==> config.mk <==
export PLATFORM = asap7
export DESIGN_NAME = opb_register_ppc2simulink_sync_flat
export DESIGN_NICKNAME = d
export VERILOG_FILES = /design/src/rtl/opb_register_ppc2simulink_sync_if.sv /design/src/rtl/opb_register_ppc2simulink_sync.sv /design/src/flat_wrapper.sv
export SDC_FILE = /design/constraint.sdc
export NUM_CORES = 1
export LEC_CHECK = 0
export BUFFER_PORTS_ARGS = -buffer_cell BUFx2_ASAP7_75t_R
export CELL_PAD_IN_SITES_DETAIL_PLACEMENT = 1
export CELL_PAD_IN_SITES_GLOBAL_PLACEMENT = 2
export CORE_MARGIN = 0.75
export CORE_UTILIZATION = 31
export CORNER = TC
export CTS_CLUSTER_DIAMETER = 20
export DETAILED_ROUTE_END_ITERATION = 10
export PLACE_DENSITY = 0.93
export SLEW_MARGIN = 20
export SYNTH_ARGS = -nofsm -noshare
export SYNTH_HDL_FRONTEND = slang
export SYNTH_SLANG_ARGS = --single-unit
==> constraint.sdc <==
# times in ps, capacitances in fF
create_clock -name OPB_Clk -period 785 [get_ports OPB_Clk]
set_input_delay 78.5 -clock OPB_Clk [delete_from_list [all_inputs] [get_ports OPB_Clk]]
set_output_delay 78.5 -clock OPB_Clk [all_outputs]
set_load 0.5 [all_outputs]
==> src/rtl/opb_register_ppc2simulink_sync_if.sv <==
// OPB bus bundle for the software-to-fabric control register slave.
interface opb_register_ppc2simulink_sync_if;
    logic [0:31] OPB_ABus;
    logic [0:3]  OPB_BE;
    logic [0:31] OPB_DBus;
    logic        OPB_RNW;
    logic        OPB_select;
    logic        OPB_seqAddr;
    logic [0:31] Sl_DBus;
    logic        Sl_xferAck;
    logic        Sl_errAck;
    logic        Sl_retry;
    logic        Sl_toutSup;

    modport master (
        output OPB_ABus, OPB_BE, OPB_DBus, OPB_RNW, OPB_select, OPB_seqAddr,
        input  Sl_DBus, Sl_xferAck, Sl_errAck, Sl_retry, Sl_toutSup
    );

    modport slave (
        input  OPB_ABus, OPB_BE, OPB_DBus, OPB_RNW, OPB_select, OPB_seqAddr,
        output Sl_DBus, Sl_xferAck, Sl_errAck, Sl_retry, Sl_toutSup
    );
endinterface

==> src/rtl/opb_register_ppc2simulink_sync.sv <==
// OPB slave control register: PowerPC writes a 32-bit word presented to fabric with a strobe.
// Define OPB_REG_P2S_WRCOUNT_EN to add a read-only write counter at offset 0x4.
module opb_register_ppc2simulink_sync #(
    parameter logic [31:0] C_BASEADDR   = 32'h0000_0000,
    parameter logic [31:0] C_HIGHADDR   = 32'h0000_00FF,
    parameter int          C_OPB_AWIDTH = 32,
    parameter int          C_OPB_DWIDTH = 32,
    parameter string       C_FAMILY     = "virtex5",
    parameter logic [31:0] C_INIT_VALUE = 32'h0000_0000
) (
    input  logic                               OPB_Clk,
    input  logic                               OPB_Rst,
    opb_register_ppc2simulink_sync_if.slave    bus,
    output logic [31:0]                        user_data_out,
    output logic                               user_data_strobe
);

    typedef enum logic [1:0] {IDLE, ACK, GUARD} state_t;

    state_t      state, state_nxt;
    logic [32:0] lo_diff, hi_diff;
    logic        hit, req, ack;
    logic [29:0] off_word;
    logic [31:0] wr_word, rd_word;
    logic [0:31] rdata;
    logic        strobe_q;
`ifdef OPB_REG_P2S_WRCOUNT_EN
    logic [31:0] wr_count;
`endif

    // 33-bit differences give the window test without constant-compare corner cases
    assign lo_diff  = {1'b0, bus.OPB_ABus} - {1'b0, C_BASEADDR};
    assign hi_diff  = {1'b0, C_HIGHADDR} - {1'b0, bus.OPB_ABus};
    assign hit      = !lo_diff[32] && !hi_diff[32];
    assign off_word = lo_diff[31:2];
    assign req      = bus.OPB_select && hit;

    logic unused_bits;
    assign unused_bits = ^{bus.OPB_seqAddr, lo_diff[1:0], hi_diff[31:0]};

    always_ff @(posedge OPB_Clk) begin
        if (OPB_Rst) state <= IDLE;
        else         state <= state_nxt;
    end

    always_comb begin
        state_nxt = state;
        case (state)
            IDLE:    if (req) state_nxt = ACK;
            ACK:     state_nxt = GUARD;
            GUARD:   state_nxt = IDLE;
            default: state_nxt = IDLE;
        endcase
    end

    // BE[0] pairs with DBus[0:7], which is the most significant user byte
    always_comb begin
        wr_word = user_data_out;
        for (int b = 0; b < 4; b++)
            if (bus.OPB_BE[b]) wr_word[31-8*b -: 8] = bus.OPB_DBus[8*b +: 8];
    end

    always_comb begin
        rd_word = '0;
        if (off_word == 30'd0) rd_word = user_data_out;
`ifdef OPB_REG_P2S_WRCOUNT_EN
        else if (off_word == 30'd1) rd_word = wr_count;
`endif
    end

    always_ff @(posedge OPB_Clk) begin
        if (OPB_Rst) begin
            user_data_out <= C_INIT_VALUE;
            strobe_q      <= 1'b0;
            rdata         <= '0;
`ifdef OPB_REG_P2S_WRCOUNT_EN
            wr_count      <= '0;
`endif
        end else begin
            strobe_q <= 1'b0;
            rdata    <= '0;
            if (state == IDLE && req) begin
                if (bus.OPB_RNW) begin
                    rdata <= rd_word;
                end else if (off_word == 30'd0 && |bus.OPB_BE) begin
                    user_data_out <= wr_word;
                    strobe_q      <= 1'b1;
`ifdef OPB_REG_P2S_WRCOUNT_EN
                    wr_count      <= wr_count + 32'd1;
`endif
                end
            end
        end
    end

    // Reset cuts the ack and strobe in the same cycle rather than one edge later
    assign ack              = (state == ACK) && !OPB_Rst;
    assign user_data_strobe = strobe_q && !OPB_Rst;

    assign bus.Sl_xferAck = ack;
    assign bus.Sl_DBus    = ack ? rdata : '0;
    assign bus.Sl_errAck  = 1'b0;
    assign bus.Sl_retry   = 1'b0;
    assign bus.Sl_toutSup = 1'b0;

endmodule

==> src/flat_wrapper.sv <==
// flat-port wrapper written by rule: the top's interface ports become plain ports
module opb_register_ppc2simulink_sync_flat 
#(
    parameter logic [31:0] C_BASEADDR   = 32'h0000_0000,
    parameter logic [31:0] C_HIGHADDR   = 32'h0000_00FF,
    parameter int          C_OPB_AWIDTH = 32,
    parameter int          C_OPB_DWIDTH = 32,
    parameter string       C_FAMILY     = "       ",
    parameter logic [31:0] C_INIT_VALUE = 32'h0000_0000
)
  (OPB_Clk, OPB_Rst, user_data_out, user_data_strobe, bus_OPB_ABus, bus_OPB_BE, bus_OPB_DBus, bus_OPB_RNW, bus_OPB_select, bus_OPB_seqAddr, bus_Sl_DBus, bus_Sl_xferAck, bus_Sl_errAck, bus_Sl_retry, bus_Sl_toutSup);
  opb_register_ppc2simulink_sync_if bus_i ();
  input  logic OPB_Clk;
  input  logic OPB_Rst;
  output logic [31:0] user_data_out;
  output logic user_data_strobe;
  input wire logic [$bits(bus_i.OPB_ABus)-1:0] bus_OPB_ABus;
  input wire logic [$bits(bus_i.OPB_BE)-1:0] bus_OPB_BE;
  input wire logic [$bits(bus_i.OPB_DBus)-1:0] bus_OPB_DBus;
  input wire logic [$bits(bus_i.OPB_RNW)-1:0] bus_OPB_RNW;
  input wire logic [$bits(bus_i.OPB_select)-1:0] bus_OPB_select;
  input wire logic [$bits(bus_i.OPB_seqAddr)-1:0] bus_OPB_seqAddr;
  output wire logic [$bits(bus_i.Sl_DBus)-1:0] bus_Sl_DBus;
  output wire logic [$bits(bus_i.Sl_xferAck)-1:0] bus_Sl_xferAck;
  output wire logic [$bits(bus_i.Sl_errAck)-1:0] bus_Sl_errAck;
  output wire logic [$bits(bus_i.Sl_retry)-1:0] bus_Sl_retry;
  output wire logic [$bits(bus_i.Sl_toutSup)-1:0] bus_Sl_toutSup;
  assign bus_i.OPB_ABus = bus_OPB_ABus;
  assign bus_i.OPB_BE = bus_OPB_BE;
  assign bus_i.OPB_DBus = bus_OPB_DBus;
  assign bus_i.OPB_RNW = bus_OPB_RNW;
  assign bus_i.OPB_select = bus_OPB_select;
  assign bus_i.OPB_seqAddr = bus_OPB_seqAddr;
  assign bus_Sl_DBus = bus_i.Sl_DBus;
  assign bus_Sl_xferAck = bus_i.Sl_xferAck;
  assign bus_Sl_errAck = bus_i.Sl_errAck;
  assign bus_Sl_retry = bus_i.Sl_retry;
  assign bus_Sl_toutSup = bus_i.Sl_toutSup;
  opb_register_ppc2simulink_sync #(.C_BASEADDR(C_BASEADDR), .C_HIGHADDR(C_HIGHADDR), .C_OPB_AWIDTH(C_OPB_AWIDTH), .C_OPB_DWIDTH(C_OPB_DWIDTH), .C_FAMILY(C_FAMILY), .C_INIT_VALUE(C_INIT_VALUE)) u_core (.OPB_Clk(OPB_Clk), .OPB_Rst(OPB_Rst), .bus(bus_i), .user_data_out(user_data_out), .user_data_strobe(user_data_strobe));
endmodule
==> results by group, run 1 <==
Critical path
  • Critical path's largest stage delay: 90 ps
  • Nature of the critical path startpoint: register
  • Crit path DAT: 338 ps
  • WP buf/inv: 3
  • Crit path max fanout: 18
  • Cell breakdown of the critical path: INVx1 > OR3x1 > BUFx3 > NOR2x1 > BUFx2
  • Crit Path Category: register to output port
  • Critical path's slowest cell: OR3x1
  • R2R setup slack: 473 ps
  • Worst setup EP type: output port
  • Critical Path RT: 707 ps
  • Top delay family on crit path: simple AND/OR/NAND/NOR gates

Timing
  • Minimum clock period: 416.9 ps
  • # setup viols final: 0
  • Final period util: 53.11%
  • WHS: between 30 and 40 ps
  • RSZ-0062 raised after global routing: false
  • Fmax: 2.399 GHz
  • Slew margin rel.: roughly a quarter
  • Final hold viol count: 0
  • Clock Skews: 3.160 ps
  • Slew Limit Fails: 0
  • Tightest Pin Transition: 241.4 ps
  • TNS Setup: 0 ps

Pwr
  • Power, Total: 0.1765 mW
  • Power Density: 3464 nW/um^2
  • Worst vdd ir: 1.727 mV
  • Clock power share: 38.4%
  • Leakage power: 45.64 nW
  • Part of the power in combinational logic: 4.7%
  • Int Pwr: 0.1391 mW
  • Sw power: 0.03737 mW
  • Sequential Power Share: between 50% and 60%
  • Sw frac: between 20% and 30%

Placement
  • GPL Wtd Cong: 0.5405
  • Detailed Place HPWL: roughly 700 um
  • Placed inst area: 49.35 um^2
  • Port buffer count: between 100 and 150

CTS
  • TritonCTS Buffers: 9
  • Post-CTS setup buffer count: 0
  • CTS Sinks: 67
  • H-tree depth: 3
  • # resized after CTS: 0
  • Hold_buf cts: 0
  • Max clock buf depth: 2
  • Root Buffer: BUFx4
  • Worst skew pair latency: a little over 60 ps
  • CTS tree: built
  • Reg clk slew, reported paths: ~21 ps

Yosys
  • Main flop type after synthesis: DFFHQNx1
  • Post-synthesis cell type count: 20
  • Register area share after synthesis: ~50%
  • Ys Warns: 1
  • Cell count after synthesis: 286
  • Synthesized flop and latch total: 67
  • Asr flop ratio synth: 0%
  • Cell Area, Synth: 38.30 um^2
  • Syn avg cell area: 0.1339 um^2

Routing
  • DR WL/cell: 1.865 um
  • Final WL: 938 um
  • Post-route ant nets: 0
  • DRC: 0
  • Drt pass-1 iters: 3
  • DR vias/cell: 5.982
  • Number of DRC markers in iteration 0: 57
  • Vias: 3009

Final layout
  • # diodes: 0
  • Area Overhead vs Synth: 33.04%
  • Most frequent cells in the layout: 139 x BUFx2, 67 x DFFHQNx1, 66 x NOR2x1
  • Leading cell type in the layout, fill and taps excluded: BUFx2
  • Ratio of cells with drive above 1 in the final layout: between 40% and 50%
  • Number of nets in the layout: 491
  • Design Area, Final: just over 50 um^2

Die
  • # rows: 40
  • Ports: 142
  • Die Span X: 12.62 um
  • Initial core utilization: 32.04%
  • Core ar.: 119.6 um^2
  • Die area: about 160 um^2
  • Die height: 12.62 um

Global routing
  • Largest net degree at the start of global routing: 34
  • First-pass GRT wire length: 1.467 mm
  • Vias in the first global route: 3232
  • Gr ovfl total: 0
  • GRT Total Usage: 7.254%

Status
  • Outcome: finished, final reports clean

Job
  • Max-cap violations: 0

Worst hold path
  • Min-Delay Path Class: input pin to register
## worst register-to-register path: stages, from the launching register on
cell and delay [ps]:
DFFHQNx1 60, NAND3x1 16, OR4x1 45, NOR2x1 109, AO21x1 43, OA211x2 27
## cell families after synthesis
logic type	Yosys count	share of synthesized area (%)
other cells	1	0.1142
simple gates	95	23.64
flops	67	51.01
buf+inv	59	8.184
compound gates	64	17.05
## metrics by stage
step | setup WS (ps) | utilization [%] | instances
floorplan | 465.9 | - | 288
global placement | 392.2 | 41.28 | 487
detailed placement | 390.5 | 41.28 | 487
CTS | 360.2 | 42.62 | 503
global route | 345.8 | 42.62 | 503
finish | 368.1 | 42.62 | 503
## registers in the layout, summed over array words and instances, names as in the netlist
name / flops
u_core.strobe_q: 1
u_core.rdata: 32
u_core.state: 2
u_core.user_data_out: 32
## path summary, 6_finish.rpt
kind | to | from | depth (start not counted)
setup / recovery | bus_Sl_DBus[1] | u_core.state[1] | 5
hold / removal | u_core.strobe_q | OPB_Rst | 2
setup reg to reg | u_core.user_data_out[7] | u_core.state[1] | 5
hold reg to reg | u_core.rdata[13] | u_core.user_data_out[18] | 1
## routing by layer
metal / routed length (um) / GRT usage (%)
M5: 52 / 3.087
M6: 0 / 0
M7: 0 / 0
M4: 103 / 4.293
M3: 421 / 13.95
M2: 361 / 14.44
## Yosys cell counts (3+ instances only)
cell type  number  share of area (%)
NOR3x1          3                1.3
OR4x1           8                2.1
BUFx3           4               0.91
AND4x1          4                1.1
DFFHQNx1       67                 51
INVx1          42                4.8
OR4x2           6                1.8
AO21x1         32                7.3
NOR2x1         66                 15
BUFx2          13                2.5
OA211x2        32                9.7
## power by group through the flow
stage / logic, mW / registers (mW) / clock network (mW)
2_1_floorplan: 0.00199 / 0.105 / 0
3_3_place_gp: 0.00810 / 0.105 / 0
3_5_place_dp: 0.00824 / 0.105 / 0
4_1_cts: 0.00826 / 0.100 / 0.0689
5_1_grt: 0.00864 / 0.100 / 0.0719
6_report: 0.00822 / 0.100 / 0.0679
## layout make-up
type,instances,area [um^2]
clock buffers,15,1.531
clock inverters,1,0.07290
fillers,790,68.60
inverters,42,1.837
multi-input cells,159,15.59
flip-flops and latches,67,19.54
well taps,80,2.333
tie cells,3,0.1312
repair buffers,136,9.929
No activity file was read; power rests on OpenSTA's default activity.
==> run 2: changes to the inputs <==
- ABC_AREA: unset -> 1
- CORE_UTILIZATION: 31 -> 30
- PLACE_DENSITY: 0.93 -> 0.88
- clock period: 785 -> 440 ps (I/O delays scaled with it)
==> results by group, run 2 <==
CTS
  • CTS Sinks: 67 (unchanged)
  • Max clock buf depth: 2 (unchanged)
  • # resized after CTS: 0 (unchanged)
  • Root Buffer: BUFx4 (unchanged)
  • CTS tree: built (unchanged)
  • Reg clk slew, reported paths: 24 ps (was 21 ps)
  • Post-CTS setup buffer count: 0 (unchanged)
  • TritonCTS Buffers: 9 (unchanged)
  • Hold_buf cts: 0 (unchanged)
  • Worst skew pair latency: 63 ps (was 61 ps)
  • H-tree depth: 3 (unchanged)

Critical path
  • Crit path max fanout: 32 (was 18)
  • Worst setup EP type: output port (unchanged)
  • Critical Path RT: 396 ps (was 707 ps)
  • Cell breakdown of the critical path: INVx1 > AND3x1 > INVx2 > NOR2x1 > BUFx2 (was INVx1 > OR3x1 > BUFx3 > NOR2x1 > BUFx2)
  • Nature of the critical path startpoint: register (unchanged)
  • Crit Path Category: register to output port (unchanged)
  • Critical path's largest stage delay: 78 ps (was 90 ps)
  • Crit path DAT: 304 ps (was 338 ps)
  • Critical path's slowest cell: INVx2 (was OR3x1)

Final layout
  • Multi-input gate area: 22.86 um^2 (was 15.59 um^2)
  • Number of nets in the layout: 602 (was 491)
  • Leading cell type in the layout, fill and taps excluded: BUFx2 (unchanged)
  • Most frequent cells in the layout: 135 x BUFx2, 114 x NOR2x1, 67 x DFFHQNx1 (was 139 x BUFx2, 67 x DFFHQNx1, 66 x NOR2x1)
  • Final Util: 39.28% (was 42.62%)
  • # diodes: 0 (unchanged)
  • Fillers: 1017 (was 790)
  • Storage cell area: 19.54 um^2 (unchanged)
  • Area Overhead vs Synth: 29.23% (was 33.04%)
  • Largest regs: u_core.rdata x32, u_core.user_data_out x32, u_core.state x2 (unchanged)
  • Ratio of cells with drive above 1 in the final layout: 37.45% (was 45.86%)

Yosys
  • Yosys top cell area share: 41.49% (was 51.01%)
  • Post-synth top area cell: DFFHQNx1 (unchanged)
  • List of most frequent post-synthesis cells: 114 x NOR2x1, 67 x DFFHQNx1, 67 x INVx1 (was 67 x DFFHQNx1, 66 x NOR2x1, 42 x INVx1)
  • Syn avg cell area: 0.1201 um^2 (was 0.1339 um^2)
  • Dominant cell by count in the synthesized netlist: NOR2x1 (was DFFHQNx1)
  • Ys Warns: 1 (unchanged)
  • Asr flop ratio synth: 0% (unchanged)
  • Register area share after synthesis: 41.49% (was 51.01%)
  • Cell count after synthesis: 392 (was 286)
  • Main flop type after synthesis: DFFHQNx1 (unchanged)
  • Synthesized flop and latch total: 67 (unchanged)
  • Synth top area cells: DFFHQNx1 41%, NOR2x1 21%, OAI21x1 7.9% (was DFFHQNx1 51%, NOR2x1 15%, OA211x2 9.7%)
  • Post-synthesis cell type count: 20 (unchanged)
  • Cell Area, Synth: 47.09 um^2 (was 38.30 um^2)

Pwr
  • Power Density: 6036 nW/um^2 (was 3464 nW/um^2)
  • Part of the power in combinational logic: 5.3% (was 4.7%)
  • Clock power share: 46.0% (was 38.4%)
  • Sequential Power Share: 48.7% (was 56.9%)
  • Sw frac: 21.62% (was 21.17%)
  • Int Pwr: 0.2879 mW (was 0.1391 mW)
  • Leakage power: 54.44 nW (was 45.64 nW)
  • Worst vdd ir: 2.180 mV (was 1.727 mV)
  • Sw power: 0.07941 mW (was 0.03737 mW)

Die
  • Ports: 142 (unchanged)
  • Initial core utilization: 30.40% (was 32.04%)
  • Die Span X: 14.03 um (was 12.62 um)
  • # rows: 46 (was 40)
  • Die area: 196.8 um^2 (was 159.1 um^2)
  • Core ar.: 154.9 um^2 (was 119.6 um^2)
  • Die height: 14.03 um (was 12.62 um)

Routing
  • Vias: 3199 (was 3009)
  • DR WL/cell: 1.561 um (was 1.865 um)
  • Number of DRC markers in iteration 0: 21 (was 57)
  • Post-route ant nets: 0 (unchanged)
  • DRC: 0 (unchanged)
  • DR vias/cell: 5.110 (was 5.982)
  • Drt pass-1 iters: 2 (was 3)
  • Final WL: 977 um (was 938 um)

Timing
  • Slew Limit Fails: 0 (unchanged)
  • # setup viols final: 0 (unchanged)
  • TNS Setup: 0 ps (unchanged)
  • Clock Skews: 4.205 ps (was 3.160 ps)
  • Minimum clock period: 348.5 ps
  • Final hold viol count: 0 (unchanged)
  • WHS: 5.221 ps (was 34.46 ps)
  • Final period util: around four fifths
  • Slew margin rel.: 40.69% (was 24.55%)
  • Fmax: 2.870 GHz
  • RSZ-0062 raised after global routing: false (unchanged)
  • Tightest Pin Transition: 189.8 ps (was 241.4 ps)

Placement
  • Port buffer count: 135 (unchanged)
  • GPL Wtd Cong: 0.5203 (was 0.5405)
  • Detailed Place HPWL: 796.4 um (was 704.9 um)

Global routing
  • GRT Total Usage: 6.468% (was 7.254%)
  • Largest net degree at the start of global routing: 34 (unchanged)
  • Gr ovfl total: 0 (unchanged)
  • First-pass GRT wire length: 1.581 mm (was 1.467 mm)
  • Vias in the first global route: 3554 (was 3232)

Worst hold path
  • Min-Delay Path Class: input pin to register (unchanged)

Job
  • Max-cap violations: 0 (unchanged)

Status
  • Outcome: finished, final reports clean (unchanged)
==> run 2: cell count changes after synthesis, moves of 7 or more <==
cell / change
AND2x2: +31
AO21x1: -32
BUFx2: -7
INVx1: +25
NAND2x1: +40
NOR2x1: +48
OA211x2: -32
OAI21x1: +32
OR4x1: -8
==> run 2: cells by family after synthesis <==
group	count (synthesis)	share of synthesized area [%]
AOI/OAI and AO/OA	33	8.142
buffers and inverters	84	9.876
and+or+nand+nor	207	40.40
DFF	67	41.49
other	1	0.09288
==> run 2: worst max-delay path, delay by kind of cell (launching register included) <==
family / cells / cell delay, ps
buffers and inverters: 3 / 120
DFF: 1 / 57
and+or+nand+nor: 2 / 55
==> run 2: worst paths after layout <==
check	from	endpoint	slack, ps	cells after the start
setup / recovery	u_core.state[0]	bus_Sl_DBus[3]	92	5
hold / removal	OPB_Rst	u_core.state[0]	5	2
setup reg to reg	u_core.state[1]	u_core.user_data_out[23]	157	5
hold reg to reg	u_core.user_data_out[20]	u_core.rdata[11]	58	1
==> run 2: final cells by class <==
cell class	instances	area share, %
Clock buffer	13	3.474
Multi-Input combinational cell	240	37.57
Sequential cell	67	32.10
Timing Repair Buffer	140	16.89
Tap cell	92	4.408
Inverter	68	4.935
Tie cell	3	0.2156
Clock inverter	3	0.4073
==> run 2: layer usage <==
layer | vias to the layer above | track usage [%] | routed length [um]
M7 | - | 0 | 0
M6 | 0 | 0 | 0
M5 | 0 | 2.839 | 54
M4 | 76 | 3.329 | 96
M3 | 179 | 12.85 | 449
M2 | 1534 | 12.66 | 377
M1 | 1410 | - | -
==> run 2: power by group through the flow <==
stage	clock [mW]	combinational, mW	sequential [mW]
finish	0.169	0.0194	0.179
global route	0.177	0.0206	0.179
CTS	0.172	0.0197	0.179
detailed placement	0	0.0196	0.187
global placement	0	0.0194	0.187
floorplan	0	0.00792	0.187
==> run 2: stage by stage <==
step	setup slack (ps)	instances	cell area [um^2]	power, mW
after detailed placement	109.1	610	58.50	0.2064
after global placement	114.0	610	58.50	0.2062
after global routing	74.11	626	60.86	0.3769
final	91.52	626	60.86	0.3673
after CTS	86.05	626	60.86	0.3703
after floorplan	180.0	394	47.18	0.1947
==> run 3: changes to the inputs <==
- clock period: 440 -> 327 ps (I/O delays scaled with it)
==> results by group, run 3 (synthesis gave the netlist of run 2 again) <==
Die
  • Die height: 14.03 um (unchanged)
  • Die area: 196.8 um^2 (unchanged)
  • # rows: 46 (unchanged)
  • Die Span X: 14.03 um (unchanged)
  • Core ar.: 154.9 um^2 (unchanged)
  • Initial core utilization: 30.40% (unchanged)
  • Ports: 142 (unchanged)

CTS
  • CTS tree: built (unchanged)
  • Reg clk slew, reported paths: 21 ps (was 24 ps)
  • Max clock buf depth: 2 (unchanged)
  • TritonCTS Buffers: 9 (unchanged)
  • Root Buffer: BUFx4 (unchanged)
  • H-tree depth: 3 (unchanged)
  • Post-CTS setup buffer count: 0 (unchanged)
  • Worst skew pair latency: 61 ps (was 63 ps)
  • CTS Sinks: 67 (unchanged)

Final layout
  • Number of nets in the layout: 609 (was 602)
  • Final Util: 39.22% (was 39.28%)
  • Largest regs: u_core.rdata x32, u_core.user_data_out x32, u_core.state x2 (unchanged)
  • Area Overhead vs Synth: 29.04% (was 29.23%)
  • # diodes: 0 (unchanged)
  • Most frequent cells in the layout: 136 x BUFx2, 114 x NOR2x1, 67 x DFFHQNx1 (was 135 x BUFx2, 114 x NOR2x1, 67 x DFFHQNx1)
  • Leading cell type in the layout, fill and taps excluded: BUFx2 (unchanged)
  • Fillers: 1010 (was 1017)
  • Ratio of cells with drive above 1 in the final layout: 38.03% (was 37.45%)
  • Storage cell area: 19.54 um^2 (unchanged)
  • Multi-input gate area: 22.86 um^2 (unchanged)

Pwr
  • Worst vdd ir: 1.628 mV (was 2.180 mV)
  • Leakage power: 54.88 nW (was 54.44 nW)
  • Power Density: 7080 nW/um^2 (was 6036 nW/um^2)

Routing
  • Top sig layer: M5 (unchanged)
  • Final WL: 971 um (was 977 um)
  • Number of DRC markers in iteration 0: 28 (was 21)
  • Post-route ant nets: 0 (unchanged)
  • Routed wl M3: 443 um (was 449 um)
  • Vias: 3277 (was 3199)
  • DRC: 0 (unchanged)
  • DR vias/cell: 5.193 (was 5.110)
  • WL M2: 361 um (was 377 um)
  • Drt pass-1 iters: 3 (was 2)
  • M4 Wirelength: 107 um (was 96 um)
  • DR WL/cell: 1.539 um (was 1.561 um)

Critical path
  • Nature of the critical path startpoint: register (unchanged)
  • Crit path DAT: 274 ps (was 304 ps)
  • FF-to-FF Start: u_core.state[1] (unchanged)
  • WP buf/inv: 4 (was 3)
  • Crit Path Category: register to output port (unchanged)
  • Worst setup EP type: output port (unchanged)
  • Cell breakdown of the critical path: INVx1 > AND3x1 > INVx3 > BUFx10 > NOR2x1 > BUFx2 (was INVx1 > AND3x1 > INVx2 > NOR2x1 > BUFx2)
  • Crit path max fanout: 25 (was 32)
  • Top delay family on crit path: buffers and inverters (unchanged)
  • Critical path's largest stage delay: 56 ps (was 78 ps)
  • Critical Path RT: 294 ps (was 396 ps)
  • Critical path's slowest cell: DFFHQNx1 (was INVx2)
  • Crit path from: u_core.state[0] (unchanged)

Worst hold path
  • HP Start: bus_OPB_DBus[6] (was OPB_Rst)
  • Min-Delay Path Class: input pin to register (unchanged)

Timing
  • Slew Limit Fails: 0 (unchanged)
  • Final period util: 93.93%
  • Tightest Pin Transition: 125.6 ps (was 189.8 ps)
  • Minimum clock period: 307.1 ps
  • TNS Setup: 0 ps (unchanged)
  • RSZ-0062 raised after global routing: false (unchanged)
  • Slew margin rel.: 60.75% (was 40.69%)
  • Final hold viol count: 0 (unchanged)
  • # setup viols final: 0 (unchanged)
  • Fmax: 3.256 GHz
  • Clock Skews: 3.377 ps (was 4.205 ps)

Global routing
  • Largest net degree at the start of global routing: 34 (unchanged)
  • GRT Total Usage: 6.434% (was 6.468%)
  • Gr ovfl total: 0 (unchanged)
  • Vias in the first global route: 3579 (was 3554)
  • First-pass GRT wire length: 1.583 mm (was 1.581 mm)

Placement
  • GPL Wtd Cong: 0.5298 (was 0.5203)
  • Detailed Place HPWL: 809.7 um (was 796.4 um)
  • Port buffer count: 135 (unchanged)

Job
  • Max-cap violations: 0 (unchanged)

Status
  • Outcome: finished, final reports clean (unchanged)
## run 3: cell count changes in the layout (fill, tap and decap cells not counted)
cell and delta:
INVx5 -1, BUFx2 +1, BUFx24 -2, BUFx3 +5, BUFx4f +2, INVx2 -1
BUFx10 +1
## run 3: metrics by stage
step	hold WS [ps]	area (um^2)	total power, mW	std cells	setup WS (ps)
floorplan	36.81	47.18	0.2620	394	78.16
global placement	60.31	59.08	0.2775	616	41.34
detailed placement	61.34	59.08	0.2777	616	37.08
CTS	2.516	60.70	0.4345	631	8.846
global route	1.682	60.77	0.4438	631	4.811
finish	4.806	60.77	0.4302	631	19.86
## run 3: where the power goes
group          internal, mW  switching [mW]  total, mW
clock network        0.0801          0.0827      0.163
registers             0.241  0.000000000130      0.241
logic                0.0140          0.0123     0.0263
## run 3: worst paths after layout
kind	end	slack, ps	depth (start not counted)
worst min register to register	u_core.rdata[30]	59	1
worst max register to register	u_core.rdata[10]	65	6
worst max-delay path	bus_Sl_DBus[1]	20	6
worst min-delay path	u_core.user_data_out[6]	5	4
## run 3: cell type report
cell class / instances / area share [%]
multi-input combinational: 240 / 37.62
sequential: 67 / 32.15
timing repair buffer: 147 / 18.09
inverter: 68 / 4.966
tap: 92 / 4.415
clock buffer: 13 / 2.423
tie: 3 / 0.2159
clock inverter: 1 / 0.1200
## run 3: timing repair
item,in CTS,in global routing
hold buffers,1,0
resized for setup,0,2
endpoints found under the setup margin,0,1
hold endpoints to repair,1,0
## run 3: layer usage
| metal | vias to the layer above | track usage, % |
|---|---|---|
| M3 | 191 | 12.70 |
| M6 | 0 | 0 |
| M2 | 1585 | 12.22 |
| M1 | 1422 | - |
| M4 | 79 | 3.737 |
| M5 | 0 | 2.925 |
| M7 | - | 0 |
## run 3: tightest hold or removal path: stages
cell	delay (ps)
BUFx2	15
INVx1	6
AND2x2	18
NOR2x1	9
